$ cat config.mk
export PLATFORM = ihp-sg13g2
export DESIGN_NAME = blink_fill_engine
export DESIGN_NICKNAME = d
export VERILOG_FILES = /design/src/rtl/blink_fill_engine.sv
export SDC_FILE = /design/constraint.sdc
export NUM_CORES = 1
export LEC_CHECK = 0
export ABC_AREA = 1
export BUFFER_PORTS_ARGS = -buffer_cell sg13g2_buf_1
export CAP_MARGIN = 25
export CORE_MARGIN = 20
export CORE_UTILIZATION = 45
export DETAILED_ROUTE_END_ITERATION = 16
export GPL_TIMING_DRIVEN = 0
export PLACE_DENSITY = 0.75
export SETUP_SLACK_MARGIN = 0.15
export SLEW_MARGIN = 15
export SYNTH_ARGS = -nofsm -noshare
export SYNTH_HDL_FRONTEND = slang
export SYNTH_SLANG_ARGS = --single-unit
$ cat constraint.sdc
create_clock -name sysclk_i -period 4.8 [get_ports sysclk_i]
set_input_delay 0.96 -clock sysclk_i [delete_from_list [all_inputs] [get_ports sysclk_i]]
set_output_delay 0.96 -clock sysclk_i [all_outputs]
set_load 0.01 [all_outputs]
$ cat src/rtl/blink_fill_engine.sv
`default_nettype none
// ============================================================================
// Module      : blink_fill_engine
// Description : Range set/clear/toggle writer for the 1-bit-per-char blink RAM.
//               Optional macro BLINK_FILL_CLIP_EN clips ranges that run past
//               the last character instead of rejecting them.
// Revision    : 1.0 - initial release
// ============================================================================
module blink_fill_engine #(
    parameter  int CHAR_NUM  = 2400,
    parameter  int RAM_DEPTH = 300,
    localparam int ADDR_W    = $clog2(RAM_DEPTH)
) (
    input  logic              sysclk_i,
    input  logic              rst_ni,
    input  logic              cmd_valid_i,
    output logic              cmd_ready_o,
    input  logic [11:0]       cmd_start_i,
    input  logic [11:0]       cmd_len_i,
    input  logic [1:0]        cmd_op_i,
    output logic [ADDR_W-1:0] ram_addr_o,
    output logic [7:0]        ram_data_o,
    output logic              ram_wren_o,
    input  logic [7:0]        ram_data_i,
    output logic              busy_o,
    output logic              done_o,
    output logic              err_o
);

    localparam logic [1:0]  OP_CLR    = 2'b00;
    localparam logic [1:0]  OP_SET    = 2'b01;
    localparam logic [1:0]  OP_TGL    = 2'b10;
    localparam logic [1:0]  OP_RSV    = 2'b11;
    localparam logic [12:0] CHAR_LIM  = 13'(CHAR_NUM);
    localparam logic [11:0] LAST_CHAR = 12'(CHAR_NUM - 1);

    typedef enum logic [2:0] {
        S_IDLE = 3'd0,
        S_RD   = 3'd1,
        S_WT   = 3'd2,
        S_WR   = 3'd3,
        S_FIN  = 3'd4
    } state_t;

    state_t            state;
    state_t            state_d;
    logic [ADDR_W-1:0] cur_byte;
    logic [ADDR_W-1:0] first_byte;
    logic [ADDR_W-1:0] last_byte;
    logic [2:0]        start_bit;
    logic [2:0]        end_bit;
    logic [1:0]        op;
    logic              err_flag;

    // Bits of one byte that fall inside [start,end]; only the first and
    // last byte of a range can be partial.
    function automatic logic [7:0] byte_mask(input logic       is_first,
                                             input logic       is_last,
                                             input logic [2:0] lo,
                                             input logic [2:0] hi);
        logic [7:0] lo_m;
        logic [7:0] hi_m;
        lo_m = is_first ? (8'hFF << lo) : 8'hFF;
        hi_m = is_last  ? (8'hFF >> (3'd7 - hi)) : 8'hFF;
        return lo_m & hi_m;
    endfunction

    function automatic logic needs_rmw(input logic [7:0] mask, input logic [1:0] opc);
        return (mask != 8'hFF) || (opc == OP_TGL);
    endfunction

    // ---------------- command decode ----------------
    logic [12:0] cmd_end;
    logic [11:0] eff_end;
    logic        len_zero;
    logic        op_bad;
    logic        start_bad;
    logic        end_bad;
    logic        cmd_err;
    logic        cmd_noop;
    logic [7:0]  first_mask;
    logic        first_rmw;

    assign cmd_end   = {1'b0, cmd_start_i} + {1'b0, cmd_len_i} - 13'd1;
    assign len_zero  = (cmd_len_i == 12'd0);
    assign op_bad    = (cmd_op_i == OP_RSV);
    assign start_bad = ({1'b0, cmd_start_i} >= CHAR_LIM);
    assign end_bad   = !len_zero && (cmd_end >= CHAR_LIM);

`ifdef BLINK_FILL_CLIP_EN
    assign eff_end  = end_bad ? LAST_CHAR : cmd_end[11:0];
    assign cmd_err  = op_bad || start_bad;
    assign cmd_noop = cmd_err || len_zero;
`else
    assign eff_end  = cmd_end[11:0];
    assign cmd_err  = op_bad || start_bad || end_bad;
    assign cmd_noop = cmd_err || len_zero;
`endif

    assign first_mask = byte_mask(1'b1, cmd_start_i[11:3] == eff_end[11:3],
                                  cmd_start_i[2:0], eff_end[2:0]);
    assign first_rmw  = needs_rmw(first_mask, cmd_op_i);

    // ---------------- byte loop datapath ----------------
    logic [ADDR_W-1:0] nxt_byte;
    logic [7:0]        cur_mask;
    logic [7:0]        nxt_mask;
    logic              nxt_rmw;
    logic [7:0]        new_data;

    assign nxt_byte = cur_byte + 1'b1;
    assign cur_mask = byte_mask(cur_byte == first_byte, cur_byte == last_byte,
                                start_bit, end_bit);
    assign nxt_mask = byte_mask(1'b0, nxt_byte == last_byte, start_bit, end_bit);
    assign nxt_rmw  = needs_rmw(nxt_mask, op);

    // Full-byte set/clear never reads, but the formulas still give FF/00
    // regardless of whatever is on ram_data_i.
    always_comb begin
        new_data = ram_data_i;
        case (op)
            OP_CLR:  new_data = ram_data_i & ~cur_mask;
            OP_SET:  new_data = ram_data_i | cur_mask;
            OP_TGL:  new_data = ram_data_i ^ cur_mask;
            default: new_data = ram_data_i;
        endcase
    end

    assign ram_addr_o = cur_byte;

    // ---------------- FSM ----------------
    always_ff @(posedge sysclk_i or negedge rst_ni) begin
        if (!rst_ni) begin
            state      <= S_IDLE;
            cur_byte   <= '0;
            first_byte <= '0;
            last_byte  <= '0;
            start_bit  <= '0;
            end_bit    <= '0;
            op         <= OP_CLR;
            err_flag   <= 1'b0;
        end else begin
            state <= state_d;
            if (state == S_IDLE && cmd_valid_i) begin
                err_flag <= cmd_err;
                if (!cmd_noop) begin
                    cur_byte   <= ADDR_W'(cmd_start_i[11:3]);
                    first_byte <= ADDR_W'(cmd_start_i[11:3]);
                    last_byte  <= ADDR_W'(eff_end[11:3]);
                    start_bit  <= cmd_start_i[2:0];
                    end_bit    <= eff_end[2:0];
                    op         <= cmd_op_i;
                end
            end else if (state == S_WR && cur_byte != last_byte) begin
                cur_byte <= nxt_byte;
            end
        end
    end

    always_comb begin
        state_d     = state;
        cmd_ready_o = 1'b0;
        busy_o      = 1'b1;
        done_o      = 1'b0;
        err_o       = 1'b0;
        ram_wren_o  = 1'b0;
        ram_data_o  = 8'h00;
        unique case (state)
            S_IDLE: begin
                cmd_ready_o = 1'b1;
                busy_o      = 1'b0;
                if (cmd_valid_i) begin
                    if (cmd_noop)       state_d = S_FIN;
                    else if (first_rmw) state_d = S_RD;
                    else                state_d = S_WR;
                end
            end
            S_RD: state_d = S_WT;
            S_WT: state_d = S_WR;
            S_WR: begin
                ram_wren_o = 1'b1;
                ram_data_o = new_data;
                if (cur_byte == last_byte) state_d = S_FIN;
                else if (nxt_rmw)          state_d = S_RD;
                else                       state_d = S_WR;
            end
            S_FIN: begin
                done_o  = 1'b1;
                err_o   = err_flag;
                state_d = S_IDLE;
            end
            default: state_d = S_IDLE;
        endcase
    end

endmodule
`default_nettype wire

# Yosys cells after proc, flatten, opt, wreduce, memory -nomap -nowiden
# Index checks and enable logic that the tools add are counted.
# totals
inputBits	37
wordCells	78
output_inout_bits	22
reg_bits	39
# op_classes
n_lt_le_gt_ge	2
eq_ne	17
n_addsub	5
reduce_logical	15
bitwise_logic	7
mux	20
shift	4
# ops
op	n
8-bit two-way mux	5
9-bit equality test	4
9-bit two-way mux	3
8-bit bitwise AND	3
8-bit one-hot mux with 3 select lines	1
8-bit != test, second input constant	2
8-bit by 3-bit << shifter with 8-bit output, first input constant	2
8-bit by 3-bit right shift with 8-bit output, first input constant	2
12-bit by 12-bit adder with 13-bit output	1
13-bit by 12-bit >= comparator with 1-bit output, second input constant	1
13-bit by 1-bit subtractor with 13-bit output, second input constant	1
12-bit >= comparator, second input constant	1
12-bit zero test	1
3-bit one-hot mux with 4 select lines	1
9-bit by 1-bit adder with 9-bit output, second input constant	1
3-bit two-way mux	3
9-bit != test	1
8-bit inverter	1
8-bit bitwise OR	1
8-bit bitwise XOR	1
2-bit equality test, second input constant	3
3-bit by 2-bit equality test with 1-bit output, second input constant	2
3-bit subtractor, first input constant	2
1-bit logical OR	5
13 further kinds	22

# Longest topological paths before layout
# Gate-level depths: netlist (run 1).
# logic_depth
depth_word	12
ltp_mapped	25
ltp_nobuf	24

# Worst setup path after synthesis (run 1)
# No wires, ideal clock.
# synth_path
path_type	input-to-reg
startpoint	input port cmd_len_i[1]
endpoint	register op[1]
path_slack_ns	2.132
cell_stages	23
path_buffers	2
arrival_time_ns	2.544
required_ns	4.676
setup_ns	0.124
cell_sequence	xnor2_1 > nand2_2 > o21ai_1 > nand2_2 > nand2_2 > nand2_2 > nand2_2 > nand2_2 > nand2_2 > nand3_1 > nand2_2 > nand3_1 > nand2_2 > xnor2_1 > nand2_1 > nand2_2 > nand2_2 > nor3_2 > nand2_2 > buf_8 > buf_8 > nor2_1 > a21oi_1
# synth_between
elab_chain_cells	8
elab_cells_between_ends	10
classes_between	add/sub (2); order compare (1); bitwise (1); reduce/logical (6)
# synth_lines
item	line	text
start, declared	19	input logic [11:0] cmd_len_i,
12-bit by 12-bit adder with 13-bit output	84	assign cmd_end = {1'b0, cmd_start_i} + {1'b0, cmd_len_i} - 13'd1;
13-bit by 1-bit subtractor with 13-bit output	84	
13-bit by 12-bit >= comparator with 1-bit output	88	assign end_bad = !len_zero && (cmd_end >= CHAR_LIM);
1-bit logical AND	88	
1-bit logical OR	96	assign cmd_err = op_bad || start_bad || end_bad;
1-bit logical OR *	97	assign cmd_noop = cmd_err || len_zero;
1-bit inverter (no source line) *	n/a	
2-bit AND reduction (no source line) *	n/a	
end signal, assigned	152	op <= cmd_op_i;
end, declared	52	logic [1:0] op;
# Mark *: on every way between the ends. The rest lies on a longest branch, timed or not.
# A chain may end at the register's enable or synchronous reset.

# Worst setup path in the final report (run 1)
# layout_path
startpoint	input port cmd_len_i[1]
endpoint	register end_bit[1]
# layout_between
elab_chain_cells	8
elab_cells_between_ends	10
classes_between	add/sub (2); order compare (1); bitwise (1); reduce/logical (6)
# layout_lines
item	line	text
12-bit by 12-bit adder with 13-bit output	84	
13-bit by 1-bit subtractor with 13-bit output	84	
13-bit by 12-bit >= comparator with 1-bit output	88	
1-bit logical AND	88	
1-bit logical OR	96	
1-bit logical OR	97	
1-bit inverter (no source line)	n/a	
2-bit AND reduction (no source line)	n/a	
end signal, assigned	151	end_bit <= eff_end[2:0];
end, declared	51	logic [2:0] end_bit;
# Parallel ways exist; a longest one is shown, timed or not.

==> results of run 1 <==
==> cell type report <==
class,count,area [sq um]
Clock buffer,9,130.6
Multi-Input combinational cell,362,3415
Buffer,13,230.4
Timing Repair Buffer,77,558.8
Sequential cell,39,1911
Clock inverter,1,5.443
Inverter,67,373.8
Fill cell,796,5899
==> sequential cells by signal (all words and copies together) (netlist names) <==
name        count
end_bit         3
err_flag        1
first_byte      9
last_byte       9
op              2
ram_addr_o      9
start_bit       3
state           3
==> metrics by stage <==
step / util, % / instance area [sq um] / hold slack, ns / power [uW]
finish: 52.90 / 6624 / 0.3048 / 1383
global route: 52.90 / 6624 / 0.3152 / 1477
CTS: 52.90 / 6624 / 0.3022 / 1387
detailed placement: 51.81 / 6488 / 0.2899 / 1245
global placement: 50.71 / 6350 / 0.2804 / 1211
floorplan: - / 5929 / 0.2667 / 1088
==> report_power, final <==
part	switching [uW]	total (uW)	internal, uW
Clock	69.8	139	69.3
Combinational	313	547	233
Sequential	73.6	697	623
==> cell families after synthesis <==
logic type | after synthesis | synth area share [%]
AND/OR/NAND/NOR | 219 | 30.88
AO/OA/AOI/OAI | 94 | 14.72
buffers and inverters | 80 | 10.19
XOR/XNOR | 49 | 12.00
flip-flops | 39 | 32.22
==> Yosys cell counts <==
cell / count
xor2_1: 15
nor4_1: 5
dlygate4sd2_1: 1
a22oi_1: 4
a21o_1: 2
nand2b_1: 11
buf_8: 7
buf_4: 2
a21oi_1: 27
nor3_2: 1
nor2_2: 2
inv_2: 2
nor3_1: 8
nand4_1: 5
inv_4: 1
a221oi_1: 1
nand2_2: 14
o21ai_1: 60
inv_1: 64
nor2b_1: 14
nand2_1: 81
and2_1: 1
xnor2_1: 34
nor2_1: 41
nand3_1: 33
buf_1: 3
and3_1: 3
dfrbpq_1: 39
==> tightest hold or removal path, stage by stage, from the launching register on <==
cell and delay (ns):
dfrbpq_1 0.19, nand2_1 0.04, o21ai_1 0.04
==> metal layers <==
| metal | part of all wire (%) | GRT usage [%] |
|---|---|---|
| Metal5 | 0 | 0 |
| Metal4 | 5.1 | 0 |
| Metal3 | 43 | 11.20 |
| Metal2 | 52 | 18.94 |
==> final timing paths <==
kind	to	start	slack, ns	cells past startpoint
max	end_bit[1]$_DFFE_PN0P_	cmd_len_i[1]	1.71	24
min	start_bit[2]$_DFFE_PN0P_	start_bit[2]$_DFFE_PN0P_	0.30	2
max reg2reg	state[1]$_DFFE_PN0P_	ram_addr_o[0]$_DFFE_PN0P_	2.64	19
min reg2reg	start_bit[2]$_DFFE_PN0P_	start_bit[2]$_DFFE_PN0P_	0.30	2
max in group asynchronous	last_byte[3]$_DFFE_PN0P_	rst_ni	3.22	4
min in group asynchronous	ram_addr_o[7]$_DFFE_PN0P_	rst_ni	1.02	2
==> run metrics, run 1 <==
status completed; # placed instances about 560; post-route setup TNS 0 ns; number of global-route vias before repair approximately 3300; DRC 0; area overhead of the layout relative to synthesis 11.72%; DR WL/cell between 20 and 25 microns; final setup violating endpoints 0; Setup WS pre-CTS about 1.5 ns; initial antenna violation count 0; maximum number of pins on one net before global-route repair 9; DRT iter0 DRCs ~170; final hold vios 0; Port Buffers just under 60; Non-Filler Instances around 570; total CTS buffers 9; most frequent cell on the critical path nand2_2; Final WS setup 1.712 ns; WS Path Type in2reg; pins over their fanout limit 0; Syn Inst Count slightly below 500; Syn Std Cell Area between 5000 and 6000 sq um; CTS sink cnt 39; # IOs ~60; register area share after synthesis between 30% and 40%; Metal3 wire len 5390 microns; CP peak stage delay about 0.23 ns; crit path buf inv count 4; relative slew slack 88.90%; peak fanout along the critical path 8; core footprint 12520 sq um; CP Data Arrival Time 3.16 ns; post_cts resized 0; clock skew 0.007964 ns; unrepaired setup endpoints after global routing false; Rows 29; Synth area leaders dfrbpq_1, nand2_1, o21ai_1; Yosys cell types 28; syn_area_per_cell between 10 and 15 sq um; fin crit share about 64%; vias per std cell roughly 6; Min-Delay Path Class reg2reg; Tmin final 3.088 ns; Die Footprint 23960 sq um; pwr/cell area between 200 and 250 nW/um^2; Pre-antenna DRT Iters 4; CTS tree built; Mapped Nets 518; GRT Total Usage under 10%; GR Overflow Total 0; Worst setup EP type flop; Root Buffer buf_4; n_diodes 0; LEAKAGE 0.3866 uW; CP cell instances buf_1, xnor2_1, nand2_2, o21ai_1, nand2_2, nand2_2, nand2_2, nand2_2, nand2_2, nand2_2, nand3_1, nand2_2, nand3_1, nand2_2, xnor2_1, nand2_1, nand2_2, nand2_2, nor3_2, nand2_2, buf_8, buf_8, buf_1, o21ai_1; Post-DRT Antenna Nets 0; GPL Wtd Cong between 0.5 and 0.6; Final nets 606; share of layout cells above drive strength 1 under 10%; Tapcell Cnt 0; Die Span Y between 150 and 200 microns; Reg clk slew, reported paths approximately 0.04 ns; Worst Setup Start Kind primary input; synth warn 1; H-Tree Depth 3; Worst-Margin Slew roughly 0.28 ns; Crit path required time roughly 5 ns; first-pass GRT wire length around 20000 microns; Initial Util 47.35%; drt total wl ~13000 microns; delay-heaviest family, CP simple AND/OR/NAND/NOR gates; maximum VDD drop around 2.3 mV; Metal4 wire len ~640 microns; Yosys top cell by area dfrbpq_1; top cell type's share of synthesized area ~32%; vias 3359; most frequent cells in the layout nand2_1, buf_1, inv_1; setup bufs post-CTS 0; routed length on Metal2 approximately 6600 microns; slowest CP cell o21ai_1; most common cell after layout, fill and taps aside nand2_1; detailed placer's ending HPWL approximately 11000 microns; f_max around 320 MHz; Clk Latency, worst-skew pair 0.22 ns; Max Root-Sink Buffers 2; Pins Over Slew Limit 0; Die X-Extent around 150 microns; synthesized flop and latch total 39; CTS Hold Bufs 0; Max Cap Viol 0
Power figures use the tool's default switching activity.
==> run 2: changes to the inputs <==
--- a/config.mk
+++ b/config.mk
@@ -5,14 +5,14 @@
 export SDC_FILE = /design/constraint.sdc
 export NUM_CORES = 1
 export LEC_CHECK = 0
-export ABC_AREA = 1
+export ABC_AREA = 0
 export BUFFER_PORTS_ARGS = -buffer_cell sg13g2_buf_1
 export CAP_MARGIN = 25
 export CORE_MARGIN = 20
 export CORE_UTILIZATION = 45
 export DETAILED_ROUTE_END_ITERATION = 16
 export GPL_TIMING_DRIVEN = 0
-export PLACE_DENSITY = 0.75
+export PLACE_DENSITY = 0.73
 export SETUP_SLACK_MARGIN = 0.15
 export SLEW_MARGIN = 15
 export SYNTH_ARGS = -nofsm -noshare
==> constraint.sdc (replaced) <==
create_clock -name sysclk_i -period 3.2 [get_ports sysclk_i]
set_input_delay 0.64 -clock sysclk_i [delete_from_list [all_inputs] [get_ports sysclk_i]]
set_output_delay 0.64 -clock sysclk_i [all_outputs]
set_load 0.01 [all_outputs]
==> run metrics, run 2 <==
status completed (unchanged); Non-Filler Instances 634 (was 568); Tapcell Cnt 0 (unchanged); Clk network pwr share 9.1% (was 10.1%); CTS sink cnt 39 (unchanged); Switching Power 781.3 uW (was 456.9 uW); syn_area_per_cell 13.02 sq um (was 12.33 sq um); Filler cells 954 (was 796); Final nets 672 (was 606); area overhead of the layout relative to synthesis 8.843% (was 11.72%); Worst-Margin Slew 0.3709 ns (was 0.2784 ns); total CTS buffers 9 (unchanged); # IOs 59 (unchanged); initial antenna violation count 0 (unchanged); first-pass GRT wire length 25500 microns (was 20180 microns); Yosys top cell by area dfrbpq_1 (unchanged); synth warn 1 (unchanged); post-route core utilization 51.57% (was 52.90%); top-count cell post-synth o21ai_1 (was nand2_1); slowest CP cell or4_2 (was o21ai_1); fin crit share 90.41%; DR WL/cell 25.87 microns (was 22.21 microns); drt total wl 16400 microns (was 12620 microns); Die Span Y 167.0 microns (was 154.8 microns); Worst setup EP type flop (unchanged); Pins Over Slew Limit 0 (unchanged); final setup violating endpoints 0 (unchanged); Initial Util 47.38% (was 47.35%); vias 4207 (was 3359); vias per std cell 6.636 (was 5.914); Root Buffer buf_4 (unchanged); relative slew slack 85.21% (was 88.90%); n_diodes 0 (unchanged); detailed placer's ending HPWL 13500 microns (was 10920 microns); synthesized flop and latch total 39 (unchanged); maximum number of pins on one net before global-route repair 9 (unchanged); share of layout cells above drive strength 1 5.521% (was 6.690%); clock skew 0.01037 ns (was 0.007964 ns); Synth Flop Type dfrbpq_1 (unchanged); Mapped Nets 595 (was 518); Post-DRT Antenna Nets 0 (unchanged); H-Tree Depth 3 (unchanged); GR Overflow Total 0 (unchanged); WS Path Type in2reg (unchanged); synth cell count leaders o21ai_1, nor2_1, dfrbpq_1, mux2_1, xnor2_1 (was nand2_1, inv_1, o21ai_1, nor2_1, dfrbpq_1); number of global-route vias before repair 3923 (was 3276); Worst Setup Start Kind primary input (unchanged); Min-Delay Path Class reg2reg (unchanged); f_max around 350 MHz; Int Power 1548 uW (was 925.5 uW); pwr/cell area 294.7 nW/um^2 (was 208.7 nW/um^2); Rows 32 (was 29); Pre-antenna DRT Iters 4 (unchanged); CP Data Arrival Time 3.02 ns (was 3.16 ns); Clk Latency, worst-skew pair 0.24 ns (was 0.22 ns); Port Buffers 42 (was 58); CTS tree built (unchanged); worst hold margin 0.2977 ns (was 0.3048 ns); CP peak stage delay 0.26 ns (was 0.23 ns); Max Root-Sink Buffers 2 (unchanged); pins over their fanout limit 0 (unchanged); Syn Std Cell Area 7263 sq um (was 5929 sq um); peak fanout along the critical path 8 (unchanged); DRC 0 (unchanged); Reg power frac 47.6% (was 50.4%); register area share after synthesis 26.31% (was 32.22%); CP cell instances buf_1, buf_1, buf_1, o21ai_1, o21ai_1, a22oi_1, or4_2, a21oi_1, o21ai_1, or4_1, buf_2, nor2_1, buf_2, buf_2, mux2_1 (was buf_1, xnor2_1, nand2_2, o21ai_1, nand2_2, nand2_2, nand2_2, nand2_2, nand2_2, nand2_2, nand3_1, nand2_2, nand3_1, nand2_2, xnor2_1, nand2_1, nand2_2, nand2_2, nor3_2, nand2_2, buf_8, buf_8, buf_1, o21ai_1); # placed instances 620 (was 558); top cell type's share of synthesized area 26.31% (was 32.22%); Die X-Extent 167.0 microns (was 154.8 microns); most common cell after layout, fill and taps aside buf_1 (was nand2_1); power share of the combinational group 43.3% (was 39.5%); unrepaired setup endpoints after global routing false (unchanged); GPL Wtd Cong 0.5047 (was 0.5436); Max Cap Viol 0 (unchanged); Reg clk slew, reported paths 0.05 ns (was 0.04 ns); Tmin final ~2.9 ns; Syn Inst Count 558 (was 481); Synth area leaders dfrbpq_1, mux2_1, xnor2_1 (was dfrbpq_1, nand2_1, o21ai_1); maximum VDD drop 6.237 mV (was 2.285 mV); LEAKAGE 0.4883 uW (was 0.3866 uW); total power 2330 uW (was 1383 uW); most frequent cells in the layout buf_1, o21ai_1, nor2_1 (was nand2_1, buf_1, inv_1); Switching Fraction 33.53% (was 33.04%); Yosys cell types 35 (was 28); Crit path required time 3.32 ns (was 4.88 ns); final hold vios 0 (unchanged); CTS Hold Bufs 0 (unchanged); DRT iter0 DRCs 269 (was 172); GRT Total Usage 7.742% (was 7.303%); core footprint 15330 sq um (was 12520 sq um); Die Footprint 27900 sq um (was 23960 sq um)
[run 2: changes by cell type after synthesis, sizes merged, moves of 12 or more]
cell	change
and2	+16
nor2	+13
nor3	+13
mux2	+37
or2	+14
nand4	+14
a221oi	+12
inv	-34
buf	+31
nand2	-59
nor4	+12
[run 2: kinds of logic (layout without fill, tap and decap cells)]
family	count (synthesis)	after routing	share of synthesized area (%)
muxes	37	37	9.244
and+or+nand+nor	243	243	30.90
buffers and inverters	76	152	7.720
DFF	39	39	26.31
AOI/OAI and AO/OA	111	111	15.43
xor gates and xnor gates	52	52	10.39
[run 2: path summary, 6_finish.rpt]
kind                                            from                   endpoint  slack, ns  cells past startpoint
max                                   cmd_start_i[4]          op[1]$_DFFE_PN0P_       0.31                     15
min                             state[2]$_DFFE_PN0P_       state[0]$_DFFE_PN0P_       0.30                      1
max reg2reg                ram_addr_o[0]$_DFFE_PN0P_       state[1]$_DFFE_PN0P_       1.42                     10
min reg2reg                     state[2]$_DFFE_PN0P_       state[0]$_DFFE_PN0P_       0.30                      1
max in group asynchronous                     rst_ni  first_byte[0]$_DFFE_PN0P_       1.62                      5
min in group asynchronous                     rst_ni  ram_addr_o[7]$_DFFE_PN0P_       0.75                      2
[run 2: critical path, delay by kind of cell]
kind,cells,cell delay [ns]
buffers and inverters,6,0.80
muxes,1,0.20
and+or+nand+nor,3,0.61
AOI/OAI and AO/OA,5,0.78
[run 2: timing repair]
item / CTS / global route
resized for setup: 1 / 4
setup endpoints to repair: 8 / 19
setup buffers: 0 / 4
pin swaps: 0 / 2
[run 2: metal layers]
layer | global-route usage, % | vias to the layer above | routed length [microns]
Metal1 | - | 2130 | -
Metal2 | 20.00 | 1911 | 8381
Metal3 | 11.86 | 164 | 7189
Metal4 | 0.08019 | 2 | 825
Metal5 | 0 | - | 6
[run 2: metrics by stage]
step	setup slack, ns	TNS (ns)	area, sq um
final	0.3068	0	7905
after detailed placement	-0.2347	-1.668	7713
after global placement	0.01863	0	7568
after floorplan	0.5783	0	7263
after global routing	0.1678	0	7905
after CTS	0.1637	0	7860
[run 2: layout make-up]
type / instances / area [sq um] / area share, %
multi-input cells: 443 / 4814 / 60.89
inverters: 33 / 179.6 / 2.272
repair buffers: 66 / 484.4 / 6.128
clock buffers: 9 / 130.6 / 1.653
flip-flops and latches: 39 / 1911 / 24.17
clock inverters: 1 / 5.443 / 0.06885
plain buffers: 43 / 381.0 / 4.820
[run 2: power groups by stage]
stage / clock network, uW / logic (uW) / registers [uW]
3_5_place_dp: 0 / 998 / 1120
4_1_cts: 212 / 1000 / 1110
3_3_place_gp: 0 / 946 / 1110
5_1_grt: 231 / 1110 / 1130
2_1_floorplan: 0 / 739 / 1090
6_report: 211 / 1010 / 1110
